==> config.mk <==
export PLATFORM = asap7
export DESIGN_NAME = alu_issue_ctrl
export DESIGN_NICKNAME = d
export VERILOG_FILES = /design/src/rtl/alu_issue_ctrl.sv
export SDC_FILE = /design/constraint.sdc
export NUM_CORES = 1
export LEC_CHECK = 0
export BUFFER_PORTS_ARGS = -buffer_cell BUFx2_ASAP7_75t_R
export CORE_MARGIN = 1
export CORE_UTILIZATION = 46
export CORNER = BC
export CTS_CLUSTER_SIZE = 14
export DETAILED_ROUTE_END_ITERATION = 8
export PLACE_DENSITY = 0.83
export SYNTH_ARGS = -nofsm -noshare
export SYNTH_HDL_FRONTEND = slang
export SYNTH_SLANG_ARGS = --single-unit
==> constraint.sdc <==
# times in ps, capacitances in fF
create_clock -name clk -period 210 [get_ports clk]
set_clock_uncertainty 20 [all_clocks]
set_input_delay 10.5 -clock clk [delete_from_list [all_inputs] [get_ports clk]]
set_output_delay 10.5 -clock clk [all_outputs]
set_load 10 [all_outputs]
==> src/rtl/alu_issue_ctrl.sv <==
// alu_issue_ctrl: sequential front end for the combinational 32-bit ALU.
//
// Accepts one R-type operation (MIPS funct + two signed operands) on an
// in_valid/in_ready handshake, maps the funct onto ALU sel/control, drives the
// ALU from registered operands, captures alu_res and returns it on an
// out_valid/out_ready handshake. Multiply/divide hold the ALU inputs for
// MULDIV_CYCLES cycles before capture. Illegal functs skip the ALU and
// complete with out_err=1, out_res=0.
//
// Ports:
//   clk, rst                  clock (rising edge), async active-high reset
//   in_valid/in_ready         operation handshake; in_ready high only when idle
//   in_funct, in_a, in_b      funct code and operands
//   alu_a, alu_b              registered operands to the ALU
//   alu_sel, alu_control      ALU select; control=1 selects set-less-than
//   alu_res                   ALU result
//   out_valid/out_ready       result handshake
//   out_res, out_zero, out_err captured result, result==0, illegal/trap flag
//
// Optional feature macro: DIV_ZERO_TRAP_EN -- when defined, a div with
// in_b==0 is not issued and completes immediately with out_err=1.

module alu_issue_ctrl #(
  parameter int unsigned MULDIV_CYCLES = 4
) (
  input  logic        clk,
  input  logic        rst,
  input  logic        in_valid,
  output logic        in_ready,
  input  logic [5:0]  in_funct,
  input  logic [31:0] in_a,
  input  logic [31:0] in_b,
  output logic [31:0] alu_a,
  output logic [31:0] alu_b,
  output logic [2:0]  alu_sel,
  output logic        alu_control,
  input  logic [31:0] alu_res,
  output logic        out_valid,
  input  logic        out_ready,
  output logic [31:0] out_res,
  output logic        out_zero,
  output logic        out_err
);

  localparam logic [5:0] FnAdd  = 6'b100000;
  localparam logic [5:0] FnSub  = 6'b100010;
  localparam logic [5:0] FnSlt  = 6'b101010;
  localparam logic [5:0] FnMult = 6'b011000;
  localparam logic [5:0] FnDiv  = 6'b011010;
  localparam logic [5:0] FnAnd  = 6'b100100;
  localparam logic [5:0] FnOr   = 6'b100101;
  localparam logic [5:0] FnXor  = 6'b100110;
  localparam logic [5:0] FnNor  = 6'b100111;

  localparam logic [3:0] CntLoad = 4'(MULDIV_CYCLES);

  typedef enum logic [1:0] {StIdle, StExec, StWait, StDone} state_e;

  state_e      state_q, state_d;
  logic [3:0]  cnt_q, cnt_d;
  logic [31:0] alu_a_q, alu_a_d;
  logic [31:0] alu_b_q, alu_b_d;
  logic [2:0]  alu_sel_q, alu_sel_d;
  logic        alu_ctrl_q, alu_ctrl_d;
  logic [31:0] out_res_q, out_res_d;
  logic        out_zero_q, out_zero_d;
  logic        out_err_q, out_err_d;

  // Funct decode
  logic       dec_legal;
  logic       dec_muldiv;
  logic [2:0] dec_sel;
  logic       dec_ctrl;
  logic       div_trap;

  always_comb begin
    dec_legal  = 1'b1;
    dec_muldiv = 1'b0;
    dec_sel    = 3'b000;
    dec_ctrl   = 1'b0;
    case (in_funct)
      FnAdd:  dec_sel = 3'b000;
      FnSub:  dec_sel = 3'b001;
      FnSlt:  begin dec_sel = 3'b001; dec_ctrl = 1'b1; end
      FnMult: begin dec_sel = 3'b010; dec_muldiv = 1'b1; end
      FnDiv:  begin dec_sel = 3'b011; dec_muldiv = 1'b1; end
      FnAnd:  dec_sel = 3'b100;
      FnOr:   dec_sel = 3'b101;
      FnXor:  dec_sel = 3'b110;
      FnNor:  dec_sel = 3'b111;
      default: dec_legal = 1'b0;
    endcase
  end

`ifdef DIV_ZERO_TRAP_EN
  assign div_trap = (in_funct == FnDiv) && (in_b == 32'd0);
`else
  assign div_trap = 1'b0;
`endif

  always_comb begin
    state_d    = state_q;
    cnt_d      = cnt_q;
    alu_a_d    = alu_a_q;
    alu_b_d    = alu_b_q;
    alu_sel_d  = alu_sel_q;
    alu_ctrl_d = alu_ctrl_q;
    out_res_d  = out_res_q;
    out_zero_d = out_zero_q;
    out_err_d  = out_err_q;

    unique case (state_q)
      StIdle: begin
        if (in_valid) begin
          if (!dec_legal || div_trap) begin
            // Not issued: ALU registers keep the previous operation.
            out_res_d  = 32'd0;
            out_zero_d = 1'b1;
            out_err_d  = 1'b1;
            state_d    = StDone;
          end else begin
            alu_a_d    = in_a;
            alu_b_d    = in_b;
            alu_sel_d  = dec_sel;
            alu_ctrl_d = dec_ctrl;
            if (dec_muldiv) begin
              cnt_d   = CntLoad;
              state_d = StWait;
            end else begin
              state_d = StExec;
            end
          end
        end
      end
      StExec: begin
        out_res_d  = alu_res;
        out_zero_d = (alu_res == 32'd0);
        out_err_d  = 1'b0;
        state_d    = StDone;
      end
      StWait: begin
        // <= 1 also recovers if the counter were somehow zero.
        if (cnt_q <= 4'd1) begin
          out_res_d  = alu_res;
          out_zero_d = (alu_res == 32'd0);
          out_err_d  = 1'b0;
          cnt_d      = 4'd0;
          state_d    = StDone;
        end else begin
          cnt_d = cnt_q - 4'd1;
        end
      end
      StDone: begin
        if (out_ready) begin
          state_d = StIdle;
        end
      end
      default: state_d = StIdle;
    endcase
  end

  always_ff @(posedge clk or posedge rst) begin
    if (rst) begin
      state_q    <= StIdle;
      cnt_q      <= 4'd0;
      alu_a_q    <= 32'd0;
      alu_b_q    <= 32'd0;
      alu_sel_q  <= 3'b000;
      alu_ctrl_q <= 1'b0;
      out_res_q  <= 32'd0;
      out_zero_q <= 1'b0;
      out_err_q  <= 1'b0;
    end else begin
      state_q    <= state_d;
      cnt_q      <= cnt_d;
      alu_a_q    <= alu_a_d;
      alu_b_q    <= alu_b_d;
      alu_sel_q  <= alu_sel_d;
      alu_ctrl_q <= alu_ctrl_d;
      out_res_q  <= out_res_d;
      out_zero_q <= out_zero_d;
      out_err_q  <= out_err_d;
    end
  end

  assign in_ready    = (state_q == StIdle);
  assign out_valid   = (state_q == StDone);
  assign alu_a       = alu_a_q;
  assign alu_b       = alu_b_q;
  assign alu_sel     = alu_sel_q;
  assign alu_control = alu_ctrl_q;
  assign out_res     = out_res_q;
  assign out_zero    = out_zero_q;
  assign out_err     = out_err_q;

endmodule

==> asap7_excerpts/config.mk <==
# Some lines of asap7/config.mk
# The design's config.mk overrides what is set with ?=.
export DONT_USE_CELLS          = *x1p*_ASAP7* *xp*_ASAP7*
export DONT_USE_CELLS          += SDF* ICG*
export PLACE_DENSITY ?= 0.60
export MIN_ROUTING_LAYER       ?= M2
export MIN_CLK_ROUTING_LAYER   ?= M4
export MAX_ROUTING_LAYER       ?= M7
==> asap7_excerpts/tech.lef <==
# Some lines of asap7/lef/asap7_tech_1x_201209.lef
LAYER M1
  TYPE ROUTING ;
  DIRECTION VERTICAL ;
  PITCH 0.036 ;
  WIDTH 0.018 ;
END M1
LAYER M2
  TYPE ROUTING ;
  DIRECTION HORIZONTAL ;
  WIDTH 0.018 ;
  PITCH 0.045 0.036 ;
END M2
LAYER M3
  TYPE ROUTING ;
  DIRECTION VERTICAL ;
  PITCH 0.036 ;
  WIDTH 0.018 ;
END M3
LAYER M4
  TYPE ROUTING ;
  DIRECTION HORIZONTAL ;
  PITCH 0.048 ;
  WIDTH 0.024 ;
END M4
LAYER M5
  TYPE ROUTING ;
  DIRECTION VERTICAL ;
  PITCH 0.048 ;
  WIDTH 0.024 ;
END M5
LAYER M6
  TYPE ROUTING ;
  DIRECTION HORIZONTAL ;
  PITCH 0.064 ;
  WIDTH 0.032 ;
END M6
LAYER M7
  TYPE ROUTING ;
  DIRECTION VERTICAL ;
  PITCH 0.064 ;
  WIDTH 0.032 ;
  TYPE ROUTING ;
  DIRECTION VERTICAL ;
END M7
# Some lines of asap7/lef/asap7sc7p5t_28_R_1x_220121a.lef
SITE asap7sc7p5t
  CLASS CORE ;
  SIZE 0.054 BY 0.270 ;
END asap7sc7p5t
==> asap7_excerpts/setRC.tcl <==
# Some lines of asap7/setRC.tcl
# kohm/um and fF/um, for estimates until the routed wires are extracted.
set_layer_rc -layer M2 -resistance 4.62311E-02 -capacitance 1.84542E-01
set_layer_rc -layer M3 -resistance 3.63251E-02 -capacitance 1.53955E-01
set_layer_rc -layer M4 -resistance 2.03083E-02 -capacitance 1.89434E-01
set_layer_rc -layer M5 -resistance 1.93005E-02 -capacitance 1.71593E-01
set_layer_rc -layer M6 -resistance 1.18619E-02 -capacitance 1.76146E-01
set_layer_rc -layer M7 -resistance 1.25311E-02 -capacitance 1.47030E-01
set_wire_rc -signal -resistance 3.23151E-02 -capacitance 1.73323E-01
set_wire_rc -clock -resistance 5.13971E-02 -capacitance 1.44549E-01
==> asap7_excerpts/cells.lib <==
/* Excerpt of the cell library that the flow read, with its values unchanged. Cells: for some kinds
   of gate, the type with the most instances after synthesis (run 1). It also covers part of the
   worst setup path after synthesis (run 1). Delay tables are given for some arcs of that path. Of
   an arc's conditions, only those that set its delay on the path are kept. Units and nominal
   conditions, the same in each file, are given once. Everything else is left out. */
/* asap7/lib/NLDM/asap7sc7p5t_AO_RVT_FF_nldm_211120.lib.gz */
library (asap7sc7p5t_AO_RVT_FF_nldm_211120) {
  delay_model : table_lookup;
  capacitive_load_unit (1,ff);
  leakage_power_unit : "1pW";
  time_unit : "1ps";
  voltage_unit : "1V";
  input_threshold_pct_fall : 50;
  input_threshold_pct_rise : 50;
  nom_temperature : 0;
  nom_voltage : 0.77;
  output_threshold_pct_fall : 50;
  output_threshold_pct_rise : 50;
  slew_lower_threshold_pct_fall : 10;
  slew_lower_threshold_pct_rise : 10;
  slew_upper_threshold_pct_fall : 90;
  slew_upper_threshold_pct_rise : 90;
  operating_conditions (PVT_0P77V_0C) {
    process : 1;
    temperature : 0;
    voltage : 0.77;
  }
  lu_table_template (delay_template_7x7_x1) {
    variable_1 : input_net_transition;
    variable_2 : total_output_net_capacitance;
  }
  cell (AOI21x1_ASAP7_75t_R) {
    area : 0.11664;
    pin (Y) {
      direction : output;
      function : "(!A1 * !B) + (!A2 * !B)";
      max_capacitance : 23.04;
      timing () {
        related_pin : "B";
        timing_sense : negative_unate;
        timing_type : combinational;
        when : "(A1 * !A2)";
        cell_rise (delay_template_7x7_x1) {
          index_1 ("5, 10, 20, 40, 80, 160, 320");
          index_2 ("0.36, 0.72, 1.44, 2.88, 5.76, 11.52, 23.04");
          values ( \
            "6.58224, 7.57425, 9.47029, 13.229, 20.5693, 35.1955, 64.3612", \
            "8.05003, 9.04459, 10.9626, 14.6989, 22.0752, 36.696, 65.8836", \
            "10.1169, 11.4443, 13.8547, 17.8818, 25.2913, 39.8242, 68.9943", \
            "12.9424, 14.6526, 17.8209, 23.0963, 31.6689, 46.3363, 75.462", \
            "16.785, 19.029, 23.0274, 29.9133, 41.2563, 59.0409, 88.1461", \
            "22.3696, 25.2988, 30.3598, 39.3327, 54.1722, 77.5126, 113.554", \
            "30.5717, 34.2711, 40.972, 52.4448, 71.599, 102.22, 149.492" \
          );
        }
      }
    }
    pin (A1) {
      direction : input;
      capacitance : 1.23979;
    }
    pin (A2) {
      direction : input;
      capacitance : 1.08977;
    }
    pin (B) {
      direction : input;
      capacitance : 1.24162;
    }
  }
}
/* asap7/lib/NLDM/asap7sc7p5t_INVBUF_RVT_FF_nldm_220122.lib.gz */
library (asap7sc7p5t_INVBUF_RVT_FF_nldm_211120) {
  lu_table_template (delay_template_7x7_x1) {
    variable_1 : input_net_transition;
    variable_2 : total_output_net_capacitance;
  }
  cell (BUFx3_ASAP7_75t_R) {
    area : 0.08748;
    pin (Y) {
      direction : output;
      function : "A";
      max_capacitance : 92.16;
      timing () {
        related_pin : "A";
        timing_sense : positive_unate;
        timing_type : combinational;
        cell_rise (delay_template_7x7_x1) {
          index_1 ("5, 10, 20, 40, 80, 160, 320");
          index_2 ("1.44, 2.88, 5.76, 11.52, 23.04, 46.08, 92.16");
          values ( \
            "11.5991, 13.2707, 16.1685, 21.4832, 31.7658, 52.1587, 92.8633", \
            "13.1278, 14.7776, 17.6644, 22.9715, 33.2555, 53.6453, 94.3518", \
            "15.8255, 17.495, 20.3944, 25.6585, 35.9459, 56.3511, 97.0527", \
            "19.397, 21.1285, 24.0605, 29.4169, 39.6587, 60.0748, 100.767", \
            "24.01, 25.8579, 28.8689, 34.2457, 44.549, 64.9698, 105.804", \
            "29.7434, 31.8028, 35.0564, 40.4207, 50.6544, 71.1613, 111.883", \
            "36.184, 38.5544, 42.1955, 48.0169, 58.3653, 78.6883, 119.356" \
          );
        }
      }
    }
    pin (A) {
      direction : input;
      capacitance : 0.693513;
    }
  }
  cell (INVx1_ASAP7_75t_R) {
    area : 0.04374;
    leakage_power () {
      value : 32.6162;
    }
    pin (Y) {
      direction : output;
      function : "!A";
      max_capacitance : 46.08;
    }
    pin (A) {
      direction : input;
      capacitance : 0.683716;
    }
  }
}
/* asap7/lib/NLDM/asap7sc7p5t_OA_RVT_FF_nldm_211120.lib.gz */
library (asap7sc7p5t_OA_RVT_FF_nldm_211120) {
  cell (OA21x2_ASAP7_75t_R) {
    area : 0.10206;
    leakage_power () {
      value : 118.393;
    }
    pin (Y) {
      direction : output;
      function : "(A1 * B) + (A2 * B)";
      max_capacitance : 92.16;
    }
    pin (A1) {
      direction : input;
      capacitance : 0.618357;
    }
    pin (A2) {
      direction : input;
      capacitance : 0.64849;
    }
    pin (B) {
      direction : input;
      capacitance : 0.636321;
    }
  }
}
/* asap7/lib/NLDM/asap7sc7p5t_SIMPLE_RVT_FF_nldm_211120.lib.gz */
library (asap7sc7p5t_SIMPLE_RVT_FF_nldm_250407) {
  cell (AND4x1_ASAP7_75t_R) {
    area : 0.10206;
    cell_leakage_power : 60.849;
    leakage_power () {
      value : 60.849;
    }
    pin (Y) {
      direction : output;
      function : "(A * B * C * D)";
      max_capacitance : 46.08;
    }
    pin (A) {
      direction : input;
      capacitance : 0.65759;
    }
    pin (B) {
      direction : input;
      capacitance : 0.613859;
    }
    pin (C) {
      direction : input;
      capacitance : 0.612111;
    }
    pin (D) {
      direction : input;
      capacitance : 0.630056;
    }
  }
  cell (OR3x1_ASAP7_75t_R) {
    area : 0.08748;
    cell_leakage_power : 72.8067;
    leakage_power () {
      value : 72.8067;
    }
    pin (Y) {
      direction : output;
      function : "(A) + (B) + (C)";
      max_capacitance : 46.08;
    }
    pin (A) {
      direction : input;
      capacitance : 0.653695;
    }
    pin (B) {
      direction : input;
      capacitance : 0.613187;
    }
    pin (C) {
      direction : input;
      capacitance : 0.646268;
    }
  }
}
/* asap7/lib/NLDM/asap7sc7p5t_SEQ_RVT_FF_nldm_220123.lib */
library (asap7sc7p5t_SEQ_RVT_FF_nldm_220123) {
  lu_table_template (delay_template_7x7) {
    variable_1 : input_net_transition;
    variable_2 : total_output_net_capacitance;
  }
  cell (DFFASRHQNx1_ASAP7_75t_R) {
    area : 0.37908;
    leakage_power () {
      value : 190.671;
    }
    pin (QN) {
      direction : output;
      function : "IQN";
      max_capacitance : 46.08;
      timing () {
        related_pin : "CLK";
        timing_sense : non_unate;
        timing_type : rising_edge;
        cell_rise (delay_template_7x7) {
          index_1 ("5, 10, 20, 40, 80, 160, 320");
          index_2 ("0.72, 1.44, 2.88, 5.76, 11.52, 23.04, 46.08");
          values ( \
            "36.9439, 40.4758, 46.3054, 55.9834, 72.4464, 103.23, 163.707", \
            "38.459, 42.001, 47.8334, 57.5094, 74.0094, 104.727, 165.441", \
            "41.1668, 44.7092, 50.5411, 60.2201, 76.7139, 107.432, 168.159", \
            "45.1073, 48.6359, 54.4694, 64.1477, 80.6348, 111.372, 172.001", \
            "50.24, 53.786, 59.6159, 69.2883, 85.7843, 116.456, 177.253", \
            "56.9003, 60.432, 66.263, 75.9417, 92.3965, 123.158, 183.723", \
            "64.9872, 68.507, 74.3301, 83.9773, 100.474, 131.281, 191.669" \
          );
        }
      }
    }
    pin (CLK) {
      direction : input;
      capacitance : 0.503152;
    }
    pin (D) {
      direction : input;
      capacitance : 0.623429;
    }
    pin (RESETN) {
      direction : input;
      capacitance : 0.802909;
    }
    pin (SETN) {
      direction : input;
      capacitance : 1.16446;
    }
    ff (IQN,IQNN) {
      clear : "!SETN";
      clocked_on : "CLK";
      next_state : "!D";
      preset : "!RESETN";
    }
  }
}
* The excerpt's cells in the synthesized netlist (run 1) *
cells by type
  cell type                      number  area of all instances (µm²)
  INVx1                          118     5.161
  DFFASRHQNx1                    108     40.941
  OA21x2                         70      7.144
  OR3x1                          67      5.861
  AND4x1                         37      3.776
  AOI21x1                        5       0.583
  BUFx3                          2       0.175
  types not in the excerpt (20)  110     10.308
  all cells                      517     73.950

* Slew, load and delay along the worst setup path after synthesis (run 1) *
No wires, ideal clock.

launch
  kind = register to register
  clock arrival at the launching flip-flop = 0.0 ps

arc by arc
  cell type    arc      edges       input transition (ps)  output load (fF)  arc delay (ps)  arrival at the output (ps)
  DFFASRHQNx1  CLK->QN  rise->rise  0.0                    2.92              44.9            44.9
  BUFx3        A->Y     rise->rise  27.7                   6.73              22.7            67.6
  AND2x4       B->Y     rise->rise  17.0                   11.76             24.3            91.9
  INVx1        A->Y     rise->fall  21.4                   4.83              19.4            111.3
  AND3x1       A->Y     fall->fall  27.2                   2.48              20.1            131.4
  AOI21x1      B->Y     fall->rise  14.8                   5.02              21.7            153.1
  BUFx2        A->Y     rise->rise  34.7                   6.34              27.1            180.1
  AO21x1       A2->Y    rise->rise  22.2                   0.62              15.9            196.1

at the end point
  data arrival time = 196.1 ps
  data required time = 175.2 ps
  slack = -20.9 ps

==> results_dict.tcl, run 1 <==
set metrics [dict create \
    path_max_fanout 7 \
    drive_gt1_frac 0.5808 \
    hold_class "in2reg" \
    die_area_sq_um 215.5 \
    worstPathRequired_ps 228 \
    slew_headroom 0.7561 \
    synth_top_area_cell "DFFASRHQNx1" \
    boundaryPins 210 \
    ys_seq_area_frac 0.5536 \
    gp_congestion 0.5909 \
    final_antenna_net_count 0 \
    cts_tree "done" \
    synth_cells 517 \
    place_hpwl_um 1337 \
    critPathSlowestCell "DFFASRHQNx1" \
    setup_viol 36 \
    cp-start-kind "flip-flop" \
    syn_area_sq_um 73.95 \
    port_buffers 209 \
    p_leak_nw 62.77 \
    drt_iter0_markers 260 \
    period_minus_slack_ps 219.7 \
    grt_max_degree 40 \
    cts_buffer_depth 2 \
    timing.hold.ws_ps 1.322 \
    cts_buffers 9 \
    gr-usage-all-layers 0.1185 \
    rsz0062_at_grt "true" \
    status "finished with violations" \
    violations "setup timing" \
    final_cell_area_sq_um 124.6 \
    num_antenna_cells 0 \
    path_cells "INVx1 -> OR3x2 -> AND3x4 -> AOI21x1 -> BUFx3 -> AO21x1" \
    rows 46 \
    cp_data_arrival_time_ps 238 \
    grt_pass1_vias 6938 \
    ys_seq_elements 108 \
    max_freq_mhz 4552 \
    drt-total-wl_um 2713 \
    fillCellCount 560 \
    worst_ir_drop_vdd_v 0.01811 \
    final_max_slew_viol_count 0 \
    synth_area_leaders "DFFASRHQNx1 55%, OA21x2 9.7%, OR3x1 7.9%" \
    clk_latency_ps 52 \
    drc_errors 0 \
    core_sq_um 156.9 \
    wl_per_cell_um 2.100 \
    routed_via_density 6.558 \
    place_area_sq_um 96.71 \
    clockRootBuffer "BUFx4" \
    drv_cap 0 \
    numClockSinks 108 \
    drt-pass1-iter-count 4 \
    power_mw 5.438 \
    clk_pin_slew_worst_paths_ps 27 \
    synth.distinct_cells 27 \
    period_share 1.046 \
    syn_area_per_cell_sq_um 0.1430 \
    hold_violations 0 \
    vias 8473 \
    initial_utilization 0.4712 \
    cts.htree.levels 3 \
    ys_warn_count 1 \
    die_w_um 14.68 \
    synth_top_area_frac 0.5536 \
    overflow 0 \
    tightest_slew_ps 78.06 \
    max_stage_delay_ps 55 \
    grt_pass1_wl_um 3269 \
    worstSetupPathType "reg2reg" \
    finish.net_count 1301 \
    die_y_um 14.68 \
    synthToLayoutAreaGrowth_pct 68.45 \
    cp-end-kind "flip-flop" \
    worst_slack_ps -9.688 \
    power_density_nw_per_um2 43650 \
]
cell families (layout without fill, tap and decap cells):
family                 count (synthesis)  in the layout  synth area share
DFF                                  108            108            0.5536
and+or+nand+nor                      133            134            0.1715
buffers and inverters                155            730            0.1126
AOI/OAI and AO/OA                    120            120            0.1617
other                                  1            108         0.0005915
metal layers:
| layer | routed length, um | vias up | track usage |
|---|---|---|---|
| M6 | 0 | 2 | 0 |
| M2 | 703 | 4338 | 0.2403 |
| M1 | - | 2953 | - |
| M3 | 1411 | 954 | 0.2496 |
| M7 | 4 | - | 0 |
| M4 | 351 | 224 | 0.03052 |
| M5 | 242 | 2 | 0.05935 |
cell usage in the layout, fill, tap and decap left out, types with 3 or more instances in the layout:
master	synthesis	final
OA21x2	70	70
AO21x1	36	36
TIEHIx1	1	108
INVx3	0	3
AND3x1	6	5
DFFASRHQNx1	108	108
OA211x2	4	4
OR5x1	4	4
OR3x1	67	66
BUFx3	2	24
NAND2x1	5	5
AND4x1	37	37
BUFx6f	5	10
BUFx2	27	562
INVx1	118	115
BUFx4	0	9
OR4x1	7	7
AOI21x1	5	5
path summary, 6_finish.rpt:
check,start,endpoint,slack [ps],cells past startpoint
min reg2reg,out_err,out_err,21,1
max reg2reg,state_q[0],out_res[4],-10,6
max,state_q[0],out_res[4],-10,6
max in group asynchronous,rst,alu_a[28],131,7
min in group asynchronous,rst,alu_b[20],10,7
min,in_b[9],alu_b[9],1,6
worst max-delay path, delay by kind of cell, from the launching register on:
family                 cells  cell delay (ps)
buffers and inverters      2               36
AND/OR/NAND/NOR            2               55
flip-flops                 1               55
AO/OA/AOI/OAI              2               36
power by group:
group	internal (mW)	switching [mW]	total (mW)
Combinational	1.21	2.36	3.57
Sequential	1.32	0.155	1.47
Clock	0.132	0.266	0.398
Total	2.65	2.78	5.44
what timing repair did:
| action | 4_1_cts | 5_1_grt |
|---|---|---|
| cloned | 0 | 2 |
| hold buffers | 188 | 163 |
| setup buffers | 2 | 3 |
| setup endpoints to repair | 38 | 41 |
| hold endpoints to repair | 216 | 93 |
| pin swaps | 0 | 13 |
| gates resized for setup | 0 | 5 |
synthesized netlist by cell type:
master	instances
DFFASRHQNx1	108
OR4x1	7
AOI21x1	5
AND3x1	6
BUFx6f	5
NAND2x1	5
OR5x2	1
OAI22x1	1
BUFx2	27
OR5x1	4
OA21x2	70
BUFx4f	2
AND4x1	37
NOR2x2	2
OR3x1	67
NAND3x1	1
TIEHIx1	1
INVx2	1
BUFx3	2
AO32x1	2
OAI21x1	2
OR2x2	1
AND2x4	1
NOR2x1	1
INVx1	118
OA211x2	4
AO21x1	36
registers in the layout (all words and copies together), names as in the netlist:
name	count
alu_control	1
alu_sel	3
alu_a	32
alu_b	32
out_err	1
state_q	2
out_res	32
out_zero	1
cnt_q	4
metrics by stage:
| stage | setup WS [ps] | setup TNS (ps) | std cells | util |
|---|---|---|---|---|
| 2_1_floorplan | -9.244 | -236.3 | 624 | - |
| 3_3_place_gp | 1.496 | 0 | 918 | 0.6162 |
| 3_5_place_dp | -1.223 | -15.10 | 918 | 0.6162 |
| 4_1_cts | 1.051 | 0 | 1124 | 0.7142 |
| 5_1_grt | -12.20 | -292.4 | 1292 | 0.7938 |
| 6_report | -9.688 | -212.7 | 1292 | 0.7938 |
area by class of cell:
class	count	area, sq um	area share
clock buffers	11	1.064	0.008544
clock inverters	5	0.4374	0.003511
inverters	119	5.307	0.04260
multi-input cells	254	24.92	0.2000
flip-flops and latches	108	40.94	0.3287
well taps	92	2.683	0.02154
tie cells	108	4.724	0.03792
repair buffers	595	44.50	0.3572
Note: power is estimated with default switching activity, not from simulation.
==> run 2: changes to the inputs <==
Settings changed: HOLD_SLACK_MARGIN from default to 5.0.
==> run 2 against run 1 <==
Compared with the run above: the run still ends with setup timing unresolved; sequential power about the same; global-route usage about the same; fmax increased by 1.8%; first-iteration DRC count increased by 21%; hold slack improved by 5.6 ps; design area increased by 3.7%; critical path type unchanged; critical endpoint unchanged; highest routed layer unchanged.
==> results_dict.tcl, run 2 (synthesis results as in run 1) <==
set metrics [dict create \
    clockRootBuffer "BUFx4" \
    period_share 1.028 \
    period_minus_slack_ps 215.8 \
    drc_errors 0 \
    p_switching_mw 2.805 \
    fin_util 0.8235 \
    vias 8901 \
    die_area_sq_um 215.5 \
    wl_per_cell_um 2.153 \
    finish.net_count 1365 \
    die_w_um 14.68 \
    drt-total-wl_um 2919 \
    p_sw_frac 0.5119 \
    clkPwrFrac 0.073 \
    hold_violations 0 \
    grt_busiest_layer "M3" \
    overflow 0 \
    power_frac_seq 0.269 \
    grt_max_degree 40 \
    final_antenna_net_count 0 \
    cp-start-kind "flip-flop" \
    use_m3 0.2483 \
    core_sq_um 156.9 \
    drv_cap 0 \
    tightest_slew_ps 77.37 \
    cp-end-kind "flip-flop" \
    place_hpwl_um 1337 \
    cp_data_arrival_time_ps 234 \
    gr-usage-all-layers 0.1184 \
    drive_gt1_frac 0.6021 \
    port_buffers 209 \
    violations "setup timing" \
    clk_pin_slew_worst_paths_ps 27 \
    path_cells "INVx1 -> OR3x2 -> AND3x4 -> AOI21x1 -> BUFx3 -> AO21x1" \
    routed_via_density 6.564 \
    worstSetupPathType "reg2reg" \
    hold_class "in2reg" \
    numClockSinks 108 \
    multiInputGateArea_sq_um 24.92 \
    status "finished with violations" \
    synthToLayoutAreaGrowth_pct 74.76 \
    tns_ps -89.90 \
    max_freq_mhz 4634 \
    path_max_fanout 7 \
    layout_common_cells "626 x BUFx2, 115 x INVx1, 108 x DFFASRHQNx1, 108 x TIEHIx1, 70 x OA21x2" \
    p_leak_nw 65.60 \
    cts.htree.levels 3 \
    grtUsagem4 0.03071 \
    final_max_slew_viol_count 0 \
    pwr-share-comb 0.657 \
    fillCellCount 514 \
    critPathSlowestCell "DFFASRHQNx1" \
    cts_buffers 9 \
    p_int_mw 2.675 \
    layout_commonest_cell "BUFx2" \
    boundaryPins 210 \
    grt_use_m2 0.2401 \
    cts_buffer_depth 2 \
    rsz0062_at_grt "true" \
    clk_latency_ps 52 \
    drt_iter0_markers 314 \
    cts_tree "done" \
    gp_congestion 0.5909 \
    grt_pass1_wl_um 3264 \
    die_y_um 14.68 \
    max_stage_delay_ps 56 \
    worst_ir_drop_vdd_v 0.01666 \
    place_area_sq_um 96.71 \
    final_cell_area_sq_um 129.2 \
    worst_slack_ps -5.812 \
    timing.hold.ws_ps 6.879 \
    drt-pass1-iter-count 4 \
    worstPathRequired_ps 228 \
    rows 46 \
    num_antenna_cells 0 \
    pre_cts_slack_ps -1.223 \
    setup_viol 33 \
    seqCellArea_sq_um 40.94 \
    power_density_nw_per_um2 42400 \
    initial_utilization 0.4712 \
    slew_headroom 0.7582 \
    grt_pass1_vias 6928 \
]
[run 2: routing by layer]
| layer | vias up | wire [um] |
|---|---|---|
| M1 | 3081 | - |
| M2 | 4508 | 733 |
| M3 | 1055 | 1521 |
| M4 | 249 | 381 |
| M5 | 4 | 276 |
| M6 | 4 | 0 |
| M7 | - | 7 |
[run 2: layout make-up]
cell class / instances / share of cell area
clock buffer: 11 / 0.008236
clock inverter: 5 / 0.003384
inverter: 119 / 0.04107
multi-input combinational: 254 / 0.1928
sequential: 108 / 0.3168
tap: 92 / 0.02076
tie: 108 / 0.03655
timing repair buffer: 659 / 0.3804
[run 2: power groups by stage]
| stage | combinational, mW | sequential, mW | clock (mW) |
|---|---|---|---|
| final | 3.60 | 1.48 | 0.401 |
| after global routing | 3.67 | 1.49 | 0.419 |
| after CTS | 3.35 | 1.46 | 0.395 |
| after detailed placement | 3.24 | 1.49 | 0 |
| after global placement | 3.23 | 1.48 | 0 |
| after floorplan | 2.63 | 1.47 | 0 |
[run 2: final timing paths]
kind                              from          end  slack [ps]  cells after the start
max                         state_q[0]   out_res[4]          -6                      6
max in group asynchronous          rst    alu_a[28]         130                      7
min in group asynchronous          rst    alu_a[31]          10                      7
min                        alu_res[31]  out_res[31]           7                      7
max reg2reg                 state_q[0]   out_res[4]          -6                      6
min reg2reg                 alu_sel[2]   alu_sel[2]          20                      1
[run 2: worst max-delay path, delay by kind of cell (launching register included)]
family | cells | cell delay (ps)
compound gates | 2 | 35
simple gates | 2 | 54
flops | 1 | 56
buf+inv | 2 | 34
[run 2: stage by stage]
step           power, mW  cells
2_1_floorplan      4.094    624
3_3_place_gp       4.708    918
3_5_place_dp       4.726    918
4_1_cts            5.199   1124
5_1_grt            5.582   1356
6_report           5.479   1356
[run 2: what timing repair did]
| item | CTS | global route |
|---|---|---|
| pin swaps | 0 | 13 |
| gates resized for setup | 0 | 5 |
| setup endpoints to repair | 38 | 41 |
| setup buffers | 2 | 3 |
| hold buffers | 188 | 227 |
| endpoints found under the hold margin | 216 | 108 |
| cloned | 0 | 2 |
==> run 3: changes to the inputs <==
Settings changed: ABC_AREA from default to 1, CORE_UTILIZATION 46 to 49, PLACE_DENSITY 0.83 to 0.84.
==> run 3 against run 2 <==
Compared with the run above: the flow still finishes with violations (setup timing); design area increased by 26%; cell count rose by 19%; clock power up 8.7%; critical path depth rose by 2; critical endpoint is now out_res[5]; largest cell class unchanged; largest power group unchanged; highest routed layer is now M5.
==> results_dict.tcl, run 3 <==
set metrics [dict create \
    gr-usage-all-layers 0.1167 \
    cts_buffers 9 \
    p_int_mw 2.704 \
    clockRootBuffer "BUFx4" \
    drt-pass1-iter-count 4 \
    critPathSlowestCell "DFFASRHQNx1" \
    synth_cells 703 \
    rsz0062_at_grt "true" \
    cts.htree.levels 3 \
    core_sq_um 199.4 \
    status "finished with violations" \
    ys_seq_area_frac 0.4125 \
    clkPwrFrac 0.075 \
    synth_commonest_cells "124 x NAND2x1, 116 x INVx1, 109 x OAI21x1" \
    pwr-share-comb 0.699 \
    cts_buffer_depth 2 \
    clk_pin_slew_worst_paths_ps 24 \
    hold_class "in2reg" \
    clk_latency_ps 50 \
    pre_cts_slack_ps 0.5696 \
    power_frac_seq 0.225 \
    ys_warn_count 1 \
    numClockSinks 108 \
    final_antenna_net_count 0 \
    synthToLayoutAreaGrowth_pct 63.77 \
    rows 52 \
    worstSetupPathType "reg2reg" \
    final_max_slew_viol_count 0 \
    layout_commonest_cell "BUFx2" \
    cp_data_arrival_time_ps 234 \
    p_switching_mw 3.071 \
    place_hpwl_um 1580 \
    worst_ir_drop_vdd_v 0.01295 \
    die_w_um 16.23 \
    drive_gt1_frac 0.5327 \
    grt_pass1_vias 8177 \
    yosys.cell_count.top_type "NAND2x1" \
    crit_top_cell "BUFx6f" \
    period_share 1.028 \
    worst_slack_ps -5.927 \
    hold_violations 0 \
    gp_congestion 0.5534 \
    port_buffers 209 \
    num_antenna_cells 0 \
    timing.hold.ws_ps 6.862 \
    drt_iter0_markers 168 \
    drv_cap 0 \
    cp-start-kind "flip-flop" \
    grt_pass1_wl_um 4009 \
    grt_max_degree 69 \
    async_flop_share 1.000 \
    violations "setup timing" \
    ys_seq_elements 108 \
    syn_area_per_cell_sq_um 0.1412 \
    synth_top_area_cell "DFFASRHQNx1" \
    overflow 0 \
    power_density_nw_per_um2 35540 \
    synth-main-ff-cell "DFFASRHQNx1" \
    routed_via_density 6.266 \
    tns_ps -109.0 \
    cts_tree "done" \
    finish.net_count 1616 \
    tightest_slew_ps 182.1 \
    layout_common_cells "681 x BUFx2, 123 x NAND2x1, 115 x INVx1, 109 x OAI21x1" \
    slew_headroom 0.4309 \
    path_max_fanout 7 \
    die_area_sq_um 263.4 \
    synth.distinct_cells 24 \
    wl_per_cell_um 2.135 \
    p_leak_nw 86.94 \
    worstPathRequired_ps 228 \
    synth_area_leaders "DFFASRHQNx1 41%, NAND3x1 16%, OAI21x1 13%" \
    cp-end-kind "flip-flop" \
    drt-total-wl_um 3457 \
    boundaryPins 210 \
    synth_top_area_frac 0.4125 \
    period_minus_slack_ps 215.9 \
    p_sw_frac 0.5318 \
    drc_errors 0 \
    setup_viol 38 \
    path_cells "BUFx6f -> AND3x4 -> NOR2x2 -> OAI21x1 -> INVx4 -> BUFx6f -> NAND3x1 -> NAND2x1" \
    die_y_um 16.23 \
    syn_area_sq_um 99.25 \
    vias 10140 \
    max_stage_delay_ps 51 \
    initial_utilization 0.4977 \
    max_freq_mhz 4631 \
]
run 3: cell count changes in the layout (fill, tap and decap cells not counted), moves of 37 or more:
cell and delta:
AND2x2 +37, AND4x1 -37, BUFx2 +55, NAND2x1 +118
NAND3x1 +97, OA21x2 -69, OAI21x1 +107, OR3x1 -66
run 3: cell type report:
| class | count | area [sq um] |
|---|---|---|
| sequential | 108 | 40.94 |
| clock buffer | 10 | 1.152 |
| tap | 104 | 3.033 |
| inverter | 120 | 5.351 |
| multi-input combinational | 426 | 49.03 |
| tie | 108 | 4.724 |
| timing repair buffer | 737 | 57.56 |
| clock inverter | 6 | 0.7436 |
| fill | 661 | 36.86 |
run 3: stage by stage:
stage	total power [mW]	utilization	instance area (sq um)	std cells
CTS	5.338	0.7093	141.4	1363
floorplan	4.164	-	103.9	810
finish	5.776	0.8152	162.5	1619
global placement	4.746	0.6151	122.6	1117
global route	5.912	0.8152	162.5	1619
detailed placement	4.778	0.6151	122.6	1117
run 3: path summary, 6_finish.rpt:
kind	from	end	slack, ps	depth (start not counted)
max in group asynchronous	rst	cnt_q[1]	92	8
min	alu_res[26]	out_res[26]	7	7
min reg2reg	out_err	out_err	22	1
max	state_q[1]	out_res[5]	-6	8
max reg2reg	state_q[1]	out_res[5]	-6	8
min in group asynchronous	rst	alu_a[16]	8	7
run 3: what timing repair did:
item                                   CTS  global route
setup buffers                            2             5
pin swaps                                0             5
endpoints found under the hold margin  213            96
resized for setup                        3            37
setup endpoints to repair               21           101
gates cloned                             0             6
hold buffers                           228           246
run 3: power by group through the flow:
stage | Clock, mW | Sequential [mW] | Combinational (mW)
after global placement | 0 | 1.30 | 3.45
final | 0.436 | 1.30 | 4.04
after floorplan | 0 | 1.30 | 2.86
after CTS | 0.438 | 1.28 | 3.62
after detailed placement | 0 | 1.31 | 3.47
after global routing | 0.455 | 1.31 | 4.15
run 3: metal layers:
metal  track usage  vias up  routed length, um
M4         0.03362      146                444
M6               0        0                  0
M1               -     3678                  -
M2          0.2533     5313                970
M5         0.03041        0                130
M3          0.2495     1007               1911
M7               0        -                  0
run 3: cell families after synthesis:
| kind of cell | synth area share |
|---|---|
| buf+inv | 0.1005 |
| flops | 0.4125 |
| compound gates | 0.1434 |
| other cells | 0.0004407 |
| simple gates | 0.3432 |
run 3: critical path: cells and delay by family (launching register included):
family	cells	cell delay, ps
buffers and inverters	3	59
flip-flops	1	51
AO/OA/AOI/OAI	1	18
AND/OR/NAND/NOR	4	50
